<file path="config.mk">
export PLATFORM = ihp-sg13g2
export DESIGN_NAME = parity4_rx_v
export DESIGN_NICKNAME = d
export VERILOG_FILES = /design/src/rtl/parity4_rx_v.sv
export SDC_FILE = /design/constraint.sdc
export NUM_CORES = 1
export LEC_CHECK = 0
export ABC_AREA = 1
export BUFFER_PORTS_ARGS = -buffer_cell sg13g2_buf_4
export CORE_AREA = 20 20 83 86
export CTS_CLUSTER_SIZE = 4
export DETAILED_ROUTE_END_ITERATION = 16
export DIE_AREA = 0 0 103 106
export GPL_TIMING_DRIVEN = 0
export PLACE_DENSITY_LB_ADDON = 0.2
export SLEW_MARGIN = 20
export SYNTH_ARGS = -nofsm -noshare
export SYNTH_HDL_FRONTEND = slang
export SYNTH_SLANG_ARGS = --single-unit
export TNS_END_PERCENT = 100
</file>
<file path="constraint.sdc">
create_clock -name i_clk -period 1.2 [get_ports i_clk]
set_clock_uncertainty 0.15 [all_clocks]
set_input_delay 0.06 -clock i_clk [delete_from_list [all_inputs] [get_ports i_clk]]
set_output_delay 0.06 -clock i_clk [all_outputs]
set_load 0.01 [all_outputs]
</file>
<file path="src/rtl/parity4_rx_v.sv">
// Nibble parity-link receiver: deserialises start + 4 data + parity + stop frames
// from an asynchronous line and reports the nibble with parity and framing errors.
module parity4_rx_v #(
    parameter int CLKS_PER_BIT = 8,
    parameter bit ODD_PARITY   = 1'b0
) (
    input  logic       i_clk,
    input  logic       i_rst_n,
    input  logic       i_rx,
    output logic [3:0] o_data,
    output logic       o_valid,
    output logic       o_parity_err,
    output logic       o_frame_err,
    output logic       o_busy
);

    localparam int               CNT_W    = $clog2(CLKS_PER_BIT);
    localparam logic [CNT_W-1:0] FULL_CNT = CNT_W'(CLKS_PER_BIT - 1);
    localparam logic [CNT_W-1:0] HALF_CNT = CNT_W'(CLKS_PER_BIT / 2 - 1);

    typedef enum logic [2:0] {
        IDLE,
        START,
        DATA,
        PARITY,
        STOP,
        WAIT_IDLE
    } state_t;

    state_t           state, state_next;
    logic             rx_meta, rx_s, rx_prev;
    logic [CNT_W-1:0] cnt;
    logic [1:0]       bit_idx;
    logic [3:0]       shift_reg;
    logic             par_err;
    logic             cnt_clr, shift_en, par_load, out_load;

    // Line idles high, so the synchroniser resets to 1 to avoid a fake start edge.
    always_ff @(posedge i_clk or negedge i_rst_n) begin
        if (!i_rst_n) begin
            rx_meta <= 1'b1;
            rx_s    <= 1'b1;
            rx_prev <= 1'b1;
        end else begin
            // NOTE: non-blocking assignments make every flop sample the pre-edge value, forming a true shift chain.
            rx_meta <= i_rx;
            rx_s    <= rx_meta;
            rx_prev <= rx_s;
        end
    end

    always_ff @(posedge i_clk or negedge i_rst_n) begin
        if (!i_rst_n) state <= IDLE;
        else          state <= state_next;
    end

    always_comb begin
        // NOTE: every output of this block gets a default first, so no path can infer a latch.
        state_next = state;
        cnt_clr    = 1'b0;
        shift_en   = 1'b0;
        par_load   = 1'b0;
        out_load   = 1'b0;
        unique case (state)
            IDLE: begin
                cnt_clr = 1'b1;
                if (rx_prev && !rx_s) state_next = START;
            end
            START: begin
                if (cnt == HALF_CNT) begin
                    cnt_clr    = 1'b1;
                    state_next = rx_s ? IDLE : DATA;
                end
            end
            DATA: begin
                if (cnt == FULL_CNT) begin
                    cnt_clr  = 1'b1;
                    shift_en = 1'b1;
                    if (bit_idx == 2'd3) state_next = PARITY;
                end
            end
            PARITY: begin
                if (cnt == FULL_CNT) begin
                    cnt_clr    = 1'b1;
                    par_load   = 1'b1;
                    state_next = STOP;
                end
            end
            STOP: begin
                if (cnt == FULL_CNT) begin
                    cnt_clr    = 1'b1;
                    out_load   = 1'b1;
                    state_next = rx_s ? IDLE : WAIT_IDLE;
                end
            end
            WAIT_IDLE: begin
                cnt_clr = 1'b1;
                if (rx_s) state_next = IDLE;
            end
            default: state_next = IDLE;
        endcase
    end

    // Bit timing and shift register; bit_idx restarts whenever the receiver is idle.
    always_ff @(posedge i_clk or negedge i_rst_n) begin
        if (!i_rst_n) begin
            cnt       <= '0;
            bit_idx   <= '0;
            shift_reg <= '0;
            par_err   <= 1'b0;
        end else begin
            cnt <= cnt_clr ? '0 : cnt + 1'b1;
            if (state == IDLE)  bit_idx <= '0;
            else if (shift_en)  bit_idx <= bit_idx + 1'b1;
            if (shift_en)       shift_reg <= {rx_s, shift_reg[3:1]};
            if (par_load)       par_err <= rx_s ^ (^shift_reg) ^ ODD_PARITY;
        end
    end

    // Result registers hold until the next completed frame; false starts leave them alone.
    always_ff @(posedge i_clk or negedge i_rst_n) begin
        if (!i_rst_n) begin
            o_data       <= '0;
            o_valid      <= 1'b0;
            o_parity_err <= 1'b0;
            o_frame_err  <= 1'b0;
        end else begin
            o_valid <= out_load;
            if (out_load) begin
                o_data       <= shift_reg;
                o_parity_err <= par_err;
                o_frame_err  <= ~rx_s;
            end
        end
    end

    assign o_busy = (state != IDLE);

endmodule

</file>
# After elaboration in Yosys (flattened, before gate mapping)
# Cells that the tools add are included.
[totals]
word_cells = 59
register_bits = 23
input_bits = 3
[classes]
bitwise = 2
mux = 19
reduce_logical = 9
addsub = 2
n_eq_ne = 15
[ops]
columns = ["cell", "n"]
rows = [
  ["$mux 3", 9],
  ["$pmux 3 s6", 1],
  ["$ne 2x2->1 const B", 7],
  ["$eq 3x2->1 const B", 3],
  ["$eq 3x3->1 const B", 3],
  ["$reduce_and 7->1", 1],
  ["$mux 2", 3],
  ["$mux 1", 5],
  ["$reduce_xor 4->1", 1],
  ["$add 3x1->3 const B", 1],
  ["$eq 3x1->1 const B", 1],
  ["$logic_not 3->1", 1],
  ["$pmux 1 s3", 1],
  ["$reduce_bool 3->1", 1],
  ["$reduce_or 3->1", 1],
  ["$add 2x1->2 const B", 1],
  ["$eq 2x2->1 const B", 1],
  ["$reduce_bool 2->1", 1],
  ["$reduce_or 2->1", 1],
  ["$logic_and 1x1->1", 1],
  ["$logic_not 1->1", 1],
  ["$not 1->1", 1],
  ["$xor 1x1->1", 1],
]

# Depth between registers and ports, before layout
# Gate-level depths: netlist of the first run.
[depth]
depth_word = 5
ltp_mapped = 9
ltp_nobuf = 9

# Worst setup path before layout of the first run
# OpenSTA, ideal clock, no wires.
[synth_timing]
kind = "register to register"
from = "register cnt[0]"
to = "register o_frame_err"
synth_period_minus_slack_ns = 1.023
setup_time_ns = 0.122
stages_incl_launch_ff = 6
n_path_buf = 0
path_slack_ns = 0.177
arrival_time_ns = 0.751
path_cell_list = "dfrbpq_1 > nand2_2 > nor2_2 > inv_2 > nor2_2 > mux2_1"
[synth_via]
elab_chain_cells = 3
[synth_rtl]
columns = ["item", "line", "rtl"]
rows = [
  ["from (decl)", "32", "logic [CNT_W-1:0] cnt;"],
  ["from (signal assigned)", "112", "cnt <= cnt_clr ? '0 : cnt + 1'b1;"],
  ["$eq 3x3->1", "90", "if (cnt == FULL_CNT) begin"],
  ["$mux 1", "90", ""],
  ["$mux 1", "64", "unique case (state)"],
  ["via out_load", "36", "logic cnt_clr, shift_en, par_load, out_load;"],
  ["to (signal assigned)", "132", "o_frame_err <= ~rx_s;"],
  ["to (decl)", "13", "output logic o_frame_err,"],
]
# The timed path passes the listed nets, and every way through them passes these cells.
# A chain may end at the register's enable or synchronous reset.

# Final worst setup path of the first run
# Same ends and word-level chain as after synthesis.

==> results of run 1 <==
## layout by cell type (no fill, tap or decap)
master         synthesis  layout
dfrbpq_1              23      19
inv_2                  2       2
nor2b_1                2       2
xnor2_1                2       2
nor3_1                 4       4
nand2_2                3       3
buf_1                  0      11
nand2_1               27      27
inv_1                 10      11
buf_4                  0      12
buf_2                  0       5
nor2b_2                1       1
nand4_1                1       1
inv_4                  2       2
mux2_1                 3       3
o21ai_1                7       7
dlygate4sd3_1          0       1
nand2b_1               1       1
nor2_1                14      14
a21oi_1                6       6
dfrbpq_2               0       4
nor2_2                 3       3
nand3_1               13      13
## routing by layer
metal	up-vias	track usage (%)	share of wire, %
Metal2	385	10.4	53
Metal4	0	0	2.6
Metal3	16	6.22	44
Metal1	480	-	-
Metal5	-	0	0
## stage by stage
stage / hold WS, ps / util, % / cell area, sq um / std cells
floorplan: -39.2 / - / 1990 / 124
global placement: 33.4 / 56.5 / 2130 / 134
detailed placement: 34.2 / 57.6 / 2180 / 140
CTS: 44.6 / 59.7 / 2250 / 147
global route: 40.0 / 61.3 / 2320 / 154
finish: 42.6 / 61.3 / 2320 / 154
## kinds of logic (layout without fill, tap and decap cells)
family | count (synthesis) | count (layout) | synth area share, %
flops | 23 | 23 | 56.7
buf+inv | 14 | 44 | 4.57
simple gates | 69 | 69 | 28.6
mux | 3 | 3 | 2.74
xor+xnor | 2 | 2 | 1.46
compound gates | 13 | 13 | 5.94
## what timing repair did
action	4_1_cts	5_1_grt
pin swaps	1	2
setup buffers	0	7
cloned	0	0
hold buffers	1	0
gates resized for setup	5	3
hold endpoints to repair	1	0
endpoints found under the setup margin	3	4
## area by class of cell
type / instances / area [sq um] / area share, %
clock buffer: 5 / 45.4 / 1.96
clock inverter: 1 / 5.44 / 0.235
inverter: 14 / 90.7 / 3.92
multi-input combinational: 87 / 769 / 33.2
sequential: 23 / 1130 / 49.0
timing repair buffer: 24 / 270 / 11.7
## worst max-delay path, cell delays in order, from the launching register on
cell      delay [ps]
dfrbpq_2         220
nand2_2           80
nor2_2           130
inv_2             70
nor2_2            90
buf_4            140
mux2_1           160
## final timing paths
kind	end	slack [ps]	depth (start not counted)
setup / recovery	o_frame_err	60	6
max in group asynchronous	o_frame_err	550	3
hold reg to reg	rx_s	50	0
setup reg to reg	o_frame_err	60	6
min in group i_clk	rx_s	50	0
hold / removal	shift_reg[0]	40	2
## power by group through the flow
stage          Combinational (mW)  Clock [mW]  Sequential (mW)
6_report                    0.468       0.237             1.28
5_1_grt                     0.525       0.275             1.29
4_1_cts                     0.431       0.249             1.29
3_5_place_dp                0.426           0             1.30
3_3_place_gp                0.412           0             1.30
2_1_floorplan               0.297           0             1.28
## synthesized netlist by cell type (all sizes together)
| library cell | count |
|---|---|
| nor2 | 17 |
| nand2 | 30 |
| nor2b | 3 |
| o21ai | 7 |
| xnor2 | 2 |
| a21oi | 6 |
| nand4 | 1 |
| nand3 | 13 |
| nor3 | 4 |
| mux2 | 3 |
| nand2b | 1 |
| inv | 14 |
| dfrbpq | 23 |
==> results_dict.tcl, run 1 <==
set metrics [dict create \
    cts_buffer_depth 2 \
    r2r_start "cnt[0]" \
    yosysTopAreaCellShare_pct 56.7 \
    timing.critical_path.from "cnt[0]" \
    dp_slack_ps -28.5 \
    seqPwrFrac_pct 64.4 \
    max-vdd-ir-drop_uv 5690 \
    grt_pass1_vias 847 \
    fillers 194 \
    clk_pin_slew_worst_paths_ps 70 \
    clkPwrFrac_pct 12.0 \
    fin_nets 158 \
    setup_ws_ps 58.6 \
    cts_tree "built" \
    ys_top_cells_by_area "dfrbpq_1, nand2_1, nand3_1" \
    via_count 881 \
    drcViolationCount 0 \
    power.switching_mw 0.505 \
    p_comb_share_pct 23.6 \
    grt_overflow 0 \
    worstSetupEndpointType "flip-flop" \
    setup_viol 0 \
    cp.required_ps 1130 \
    cts-buffers-inserted 5 \
    postRouteAntennaNets 0 \
    synth_largest_area_cell "dfrbpq_1" \
    grt_antenna_before_repair 0 \
    synth_nets 127 \
    worstSetupPathType "flip-flop to flip-flop" \
    swShare_pct 25.5 \
    worstSkewPairLatency_ps 200 \
    cp_max_fo 8 \
    tapCellCount 0 \
    coreArea_sq_um 3770 \
    hold_path_class "primary input to async pin" \
    wl_per_cell_microns 19.0 \
    syn_inst 124 \
    drt_wl_total_microns 2920 \
    yosys_warnings 1 \
    relSlewSlack_pct 90.9 \
    io_pins 11 \
    netlist_area_sq_um 1990 \
    fp-row-count 16 \
    dieArea_sq_um 10900 \
    drt_iter0_drc 58 \
    rsz0062_at_grt "no" \
    drv_cap 0 \
    metal2Wirelength_microns 1560 \
    tightest_slew_ps 228 \
    power_density_nw_per_um2 857 \
    vias_per_cell 5.72 \
    p_leak_nw 104 \
    grt_pass1_wl_microns 4710 \
    track_usage_pct 4.00 \
    port_buffers 10 \
    finalSetupTns_ps 0 \
    synth_cell_types 18 \
    place_congestion 0.471 \
    synth_seq_cells 23 \
    power_mw 1.98 \
    start_util_pct 52.6 \
    min_period_ps 1140 \
    period_share_pct 95.1 \
    area_delta_synth_final_pct 16.5 \
    metal3_length_microns 1280 \
    fmax_ghz 0.876 \
    first_pass_iters 4 \
    drv_slew 0 \
    outcome "completed" \
    hpwl_microns 2200 \
    startpoint_type "flip-flop" \
    seq_area_frac_synth_pct 56.7 \
    die_w_microns 103 \
    p_int_mw 1.48 \
    arrival_ps 1070 \
    die_h_microns 106 \
    wl_metal4_microns 75 \
    timing.final.hold_violations 0 \
    cts_root_buf "buf_2" \
    syn_avg_cell_area_sq_um 16.0 \
    grt_max_degree 9 \
    cts_max_level 2 \
    cts_sinks 23 \
    diodes 0 \
    layout-drive-gt1-share_pct 20.8 \
    drv_fanout 0 \
]
Power figures use the tool's default switching activity.
==> inputs of run 2 (changes only) <==
Settings changed: ABC_AREA 1 to default.
==> run 2 against run 1 <==
Compared with the run above: final area is 6.0% lower; area after synthesis fell by 6.8%; largest power group unchanged; largest cell class unchanged; clock power is 3% higher; maximum frequency is 0.43% lower; non-clock buffer count is the same; total power down 12%; register-to-register slack hardly changed; combinational power decreased by 38%.
==> results_dict.tcl, run 2 <==
set metrics [dict create \
    outcome "completed" \
    worstSetupPathType "flip-flop to flip-flop" \
    cts_tree "built" \
    area_delta_synth_final_pct 17.4 \
    yosysTopAreaCellShare_pct 60.8 \
    hold_path_class "primary input to async pin" \
    dieArea_sq_um 10900 \
    wl_metal4_microns 24 \
    critical_path.cell_chain "buf_4 -> buf_4 -> nand2b_2 -> nor3_2 -> buf_2 -> nand2_2 -> xor2_1 -> nor2_1" \
    r2r_end "bit_idx[1]" \
    fp-row-count 16 \
    hpwl_microns 1840 \
    cts_max_level 2 \
    via_count 723 \
    clkPwrFrac_pct 14.0 \
    arrival_ps 1090 \
    grt_pass1_vias 706 \
    fmax_ghz 0.872 \
    fin_nets 122 \
    synth_nets 94 \
    reg2regPathDepth 8 \
    io_pins 11 \
    finalInstanceArea_sq_um 2180 \
    layout-drive-gt1-share_pct 27.1 \
    rsz0062_at_grt "yes" \
    dpl_cell_area_sq_um 2040 \
    cts_root_buf "buf_2" \
    clk_pin_slew_worst_paths_ps 70 \
    max-vdd-ir-drop_uv 9210 \
    synth_largest_area_cell "dfrbpq_1" \
    synth_seq_cells 23 \
    synth_cell_types 23 \
    seqCellArea_sq_um 1130 \
    timing.final.hold_violations 0 \
    swShare_pct 22.0 \
    coreArea_sq_um 3770 \
    die_w_microns 103 \
    ys_top_cells_by_area "dfrbpq_1, mux2_1, xnor2_1" \
    cts_sinks 23 \
    drv_fanout 0 \
    port_buffers 10 \
    startpoint_type "flip-flop" \
    fillers 204 \
    whs_ps 47.9 \
    drt_wl_total_microns 2680 \
    synth-main-ff-cell "dfrbpq_1" \
    grt_antenna_before_repair 0 \
    relSlewSlack_pct 90.9 \
    netlist_area_sq_um 1850 \
    final_util_pct 57.6 \
    r2r_slack_ps 50 \
    start_util_pct 49.1 \
    cpPeakStageDelay_ps 180 \
    grt_max_degree 9 \
    tightest_slew_ps 229 \
    setup_viol 0 \
    power_density_nw_per_um2 803 \
    drv_cap 0 \
    metal3_length_microns 1140 \
    worstSkewPairLatency_ps 210 \
    cp.required_ps 1140 \
    p_int_mw 1.36 \
    diodes 0 \
    track_usage_pct 3.64 \
    wl_per_cell_microns 22.7 \
    vias_per_cell 6.13 \
    die_h_microns 106 \
    cts_buffer_depth 2 \
    postRouteAntennaNets 0 \
    syn_avg_cell_area_sq_um 20.4 \
    drcViolationCount 0 \
    power.switching_mw 0.385 \
    place_congestion 0.471 \
    crit_slowest_cell "dfrbpq_1" \
    syn_inst 91 \
    final_common_cell "dfrbpq_1" \
    grt_pass1_wl_microns 4240 \
    cts-buffers-inserted 5 \
    first_pass_iters 4 \
    r2r_start "state[2]" \
    most-common-layout-cells "dfrbpq_1, buf_4, inv_1, a21oi_1, buf_2" \
    seq_area_frac_synth_pct 60.8 \
    synth_most_common_cell "dfrbpq_1" \
    multi_input_area_sq_um 668 \
    yosys_warnings 1 \
    worstSetupEndpointType "flip-flop" \
    cpMostUsedCell "buf_4" \
    p_comb_share_pct 16.5 \
    metal2Wirelength_microns 1520 \
    period_share_pct 95.5 \
    min_period_ps 1150 \
    seqPwrFrac_pct 69.5 \
    grt_overflow 0 \
    p_leak_nw 111 \
    drv_slew 0 \
    cp_max_fo 8 \
    drt_iter0_drc 28 \
    tapCellCount 0 \
    synthTopCellsByCount "dfrbpq_1, a21oi_1, inv_1, nor2_1, xnor2_1" \
]
==> run 2: cell count changes in the layout (fill, tap and decap cells not counted), moves of 4 or more <==
cell / before / now
buf_1: 11 / 7
mux2_2: 0 / 4
nand2_1: 27 / 5
nand3_1: 13 / 2
nor2_1: 14 / 6
xnor2_1: 2 / 6
==> run 2: critical path: cells and delay by family, from the launching register on <==
kind	cells	cell delay (ps)
xor gates and xnor gates	1	100
and+or+nand+nor	4	320
buffers and inverters	3	280
DFF	1	180
==> run 2: per-stage QoR <==
step / setup TNS (ps) / std cells / setup slack (ps) / power, mW
after global placement: -177 / 101 / -49.7 / 1.47
after global routing: -38.4 / 118 / -27.8 / 1.82
after floorplan: 0 / 91 / 96.4 / 1.39
after detailed placement: -395 / 107 / -91.8 / 1.48
final: 0 / 118 / 53.6 / 1.75
after CTS: 0 / 116 / 10.9 / 1.72
==> run 2: worst max path at each step <==
stage	cells past startpoint	from	slack [ps]	end
2_1_floorplan	5	cnt[0]	100	bit_idx[1]
3_3_place_gp	5	cnt[0]	-50	bit_idx[1]
3_5_place_dp	7	state[2]	-90	bit_idx[1]
4_1_cts	8	state[2]	10	bit_idx[1]
5_1_grt	8	state[2]	-30	bit_idx[1]
6_report	8	state[2]	50	bit_idx[1]
==> run 2: area by class of cell <==
class	count	share of cell area, %
inverters	8	2.00
flip-flops and latches	23	52.0
clock buffers	5	2.09
multi-input cells	57	30.7
plain buffers	3	1.75
clock inverters	1	0.250
repair buffers	21	11.3
==> run 2: cells by family (layout without fill, tap and decap cells) <==
| family | Yosys count | count (layout) | synth area share, % |
|---|---|---|---|
| compound gates | 15 | 15 | 7.64 |
| xor+xnor | 7 | 7 | 5.48 |
| buf+inv | 11 | 38 | 4.02 |
| flops | 23 | 23 | 60.8 |
| mux | 9 | 9 | 9.21 |
| simple gates | 26 | 26 | 12.8 |
==> run 2: per-layer routing <==
layer,global-route usage [%],up-vias,part of all wire [%]
Metal5,0,-,0
Metal4,0,0,0.89
Metal3,5.53,8,42
Metal1,-,381,-
Metal2,9.66,334,57
==> run 2: power groups by stage <==
stage | clock, mW | combinational (mW) | sequential, mW
final | 0.244 | 0.288 | 1.21
after global routing | 0.271 | 0.323 | 1.22
after CTS | 0.249 | 0.265 | 1.20
after detailed placement | 0 | 0.261 | 1.22
after global placement | 0 | 0.249 | 1.22
after floorplan | 0 | 0.185 | 1.20
==> run 2: timing repair <==
action,CTS,global route
setup buffers,2,2
endpoints found under the setup margin,11,13
resized for setup,2,8
pin swaps,1,2
endpoints found under the hold margin,1,0
hold buffers,1,0
==> inputs of run 3 (changes only) <==
Settings changed: SETUP_SLACK_MARGIN from default to 0.2.
==> run 3 against run 2 <==
Compared with the run above: hold slack better by 5.7 ps; utilization up 4.1 points; total power up 5.4%; die area unchanged; register-to-register slack worse by 30 ps; clock power up 9.4%; sequential power about the same; final area up 7.2%; wire length up 9.1%; sequential cell count unchanged; sequential share of layout area down 3.3 points; worst setup slack worse by 31 ps; largest cell class unchanged; highest routed layer unchanged.
==> results_dict.tcl, run 3 (same netlist as run 2, synthesis figures left out) <==
set metrics [dict create \
    grt_overflow 0 \
    crit_slowest_cell "dfrbpq_1" \
    cp.required_ps 1130 \
    cts_tree "built" \
    most-common-layout-cells "dfrbpq_1, buf_1, buf_4" \
    min_period_ps 1180 \
    hold_path_class "flip-flop to flip-flop" \
    tapCellCount 0 \
    hpwl_microns 1970 \
    cpPeakStageDelay_ps 200 \
    place_congestion 0.474 \
    cp_max_fo 6 \
    worstSetupPathType "flip-flop to flip-flop" \
    dp_slack_ps -106 \
    cts_buffer_depth 2 \
    drt_iter0_drc 36 \
    grt_max_degree 9 \
    wl_per_cell_microns 22.7 \
    track_usage_pct 3.97 \
    tightest_slew_ps 221 \
    use_metal3_pct 6.06 \
    power_density_nw_per_um2 789 \
    drcViolationCount 0 \
    critical_path.cell_chain "buf_8 -> buf_16 -> nand2b_2 -> nor3_2 -> buf_2 -> mux2_2" \
    p_leak_nw 108 \
    arrival_ps 1110 \
    setup_viol 0 \
    diodes 0 \
    cts_root_buf "buf_2" \
    cts-buffers-inserted 5 \
    timing.final.hold_violations 0 \
    grt-busiest-layer "Metal2" \
    gr-usage-metal2_pct 10.3 \
    drv_cap 0 \
    fp-row-count 16 \
    drv_slew 0 \
    grt_antenna_before_repair 0 \
    metal4_usage_pct 0.184 \
    rsz0062_at_grt "yes" \
    area_delta_synth_final_pct 25.9 \
    final_util_pct 61.8 \
    cts_sinks 23 \
    worstSetupEndpointType "flip-flop" \
    drv_fanout 0 \
    coreArea_sq_um 3770 \
    grt_pass1_vias 774 \
    port_buffers 10 \
    setup_ws_ps 23.1 \
    fin_nets 131 \
    io_pins 11 \
    die_w_microns 103 \
    die_h_microns 106 \
    first_pass_iters 4 \
    layout-drive-gt1-share_pct 29.5 \
    outcome "completed" \
    relSlewSlack_pct 91.2 \
    worstSkewPairLatency_ps 200 \
    grt_pass1_wl_microns 4650 \
    vias_per_cell 5.90 \
    startpoint_type "flip-flop" \
    drt_wl_total_microns 2930 \
    dieArea_sq_um 10900 \
    max-vdd-ir-drop_uv 6880 \
    postRouteAntennaNets 0 \
    cts_max_level 2 \
    fmax_ghz 0.850 \
    start_util_pct 49.1 \
    clk_pin_slew_worst_paths_ps 70 \
    period_share_pct 98.1 \
    final_common_cell "dfrbpq_1" \
    via_count 761 \
]
-- run 3: changes by cell type in the layout (fill, tap and decap cells not counted), sizes merged --
cell  delta
buf     +11
-- run 3: repair_timing --
action	CTS	global route
hold buffers	1	0
endpoints found under the hold margin	1	0
setup buffers	5	8
endpoints found under the setup margin	20	20
cloned	0	0
pin swaps	4	4
resized for setup	13	6
-- run 3: area by class of cell --
class	instances	area, sq um
flip-flops and latches	23	1130
fillers	179	1440
plain buffers	3	56.2
inverters	8	45.4
multi-input cells	57	671
clock inverters	1	5.44
clock buffers	7	59.9
repair buffers	30	359
-- run 3: final timing paths --
check                              start           end  slack, ps  depth (start not counted)
max in group asynchronous        i_rst_n       rx_prev        530                          3
worst min register to register   rx_meta          rx_s         50                          0
worst min-delay path             rx_meta          rx_s         50                          0
worst max register to register  state[2]  shift_reg[3]         20                          6
worst max-delay path            state[2]  shift_reg[3]         20                          6
min in group asynchronous        i_rst_n        cnt[2]         80                          2
-- run 3: power breakdown --
part / internal [mW] / switching, mW / total, mW
combinational: 0.177 / 0.200 / 0.376
sequential: 1.14 / 0.0518 / 1.20
clock: 0.105 / 0.162 / 0.267
total: 1.43 / 0.414 / 1.84
-- run 3: layer usage --
metal   wire [microns]  vias up
Metal2            1550      340
Metal3            1270       20
Metal5               0        -
Metal4             100        0
Metal1               -      401
-- run 3: stage by stage --
step	TNS, ps	hold slack [ps]	std cells	power (mW)	area, sq um
3_5_place_dp	-546	33.9	107	1.49	2040
4_1_cts	0	55.8	121	1.81	2220
5_1_grt	-103	58.6	129	1.92	2330
2_1_floorplan	0	-39.2	91	1.40	1860
3_3_place_gp	0	32.3	101	1.47	2000
6_report	0	53.6	129	1.84	2330
-- run 3: critical path, delay by kind of cell (launching register included) --
| kind | cells | cell delay [ps] |
|---|---|---|
| buffers and inverters | 3 | 290 |
| flip-flops | 1 | 200 |
| multiplexers | 1 | 180 |
| AND/OR/NAND/NOR | 2 | 230 |
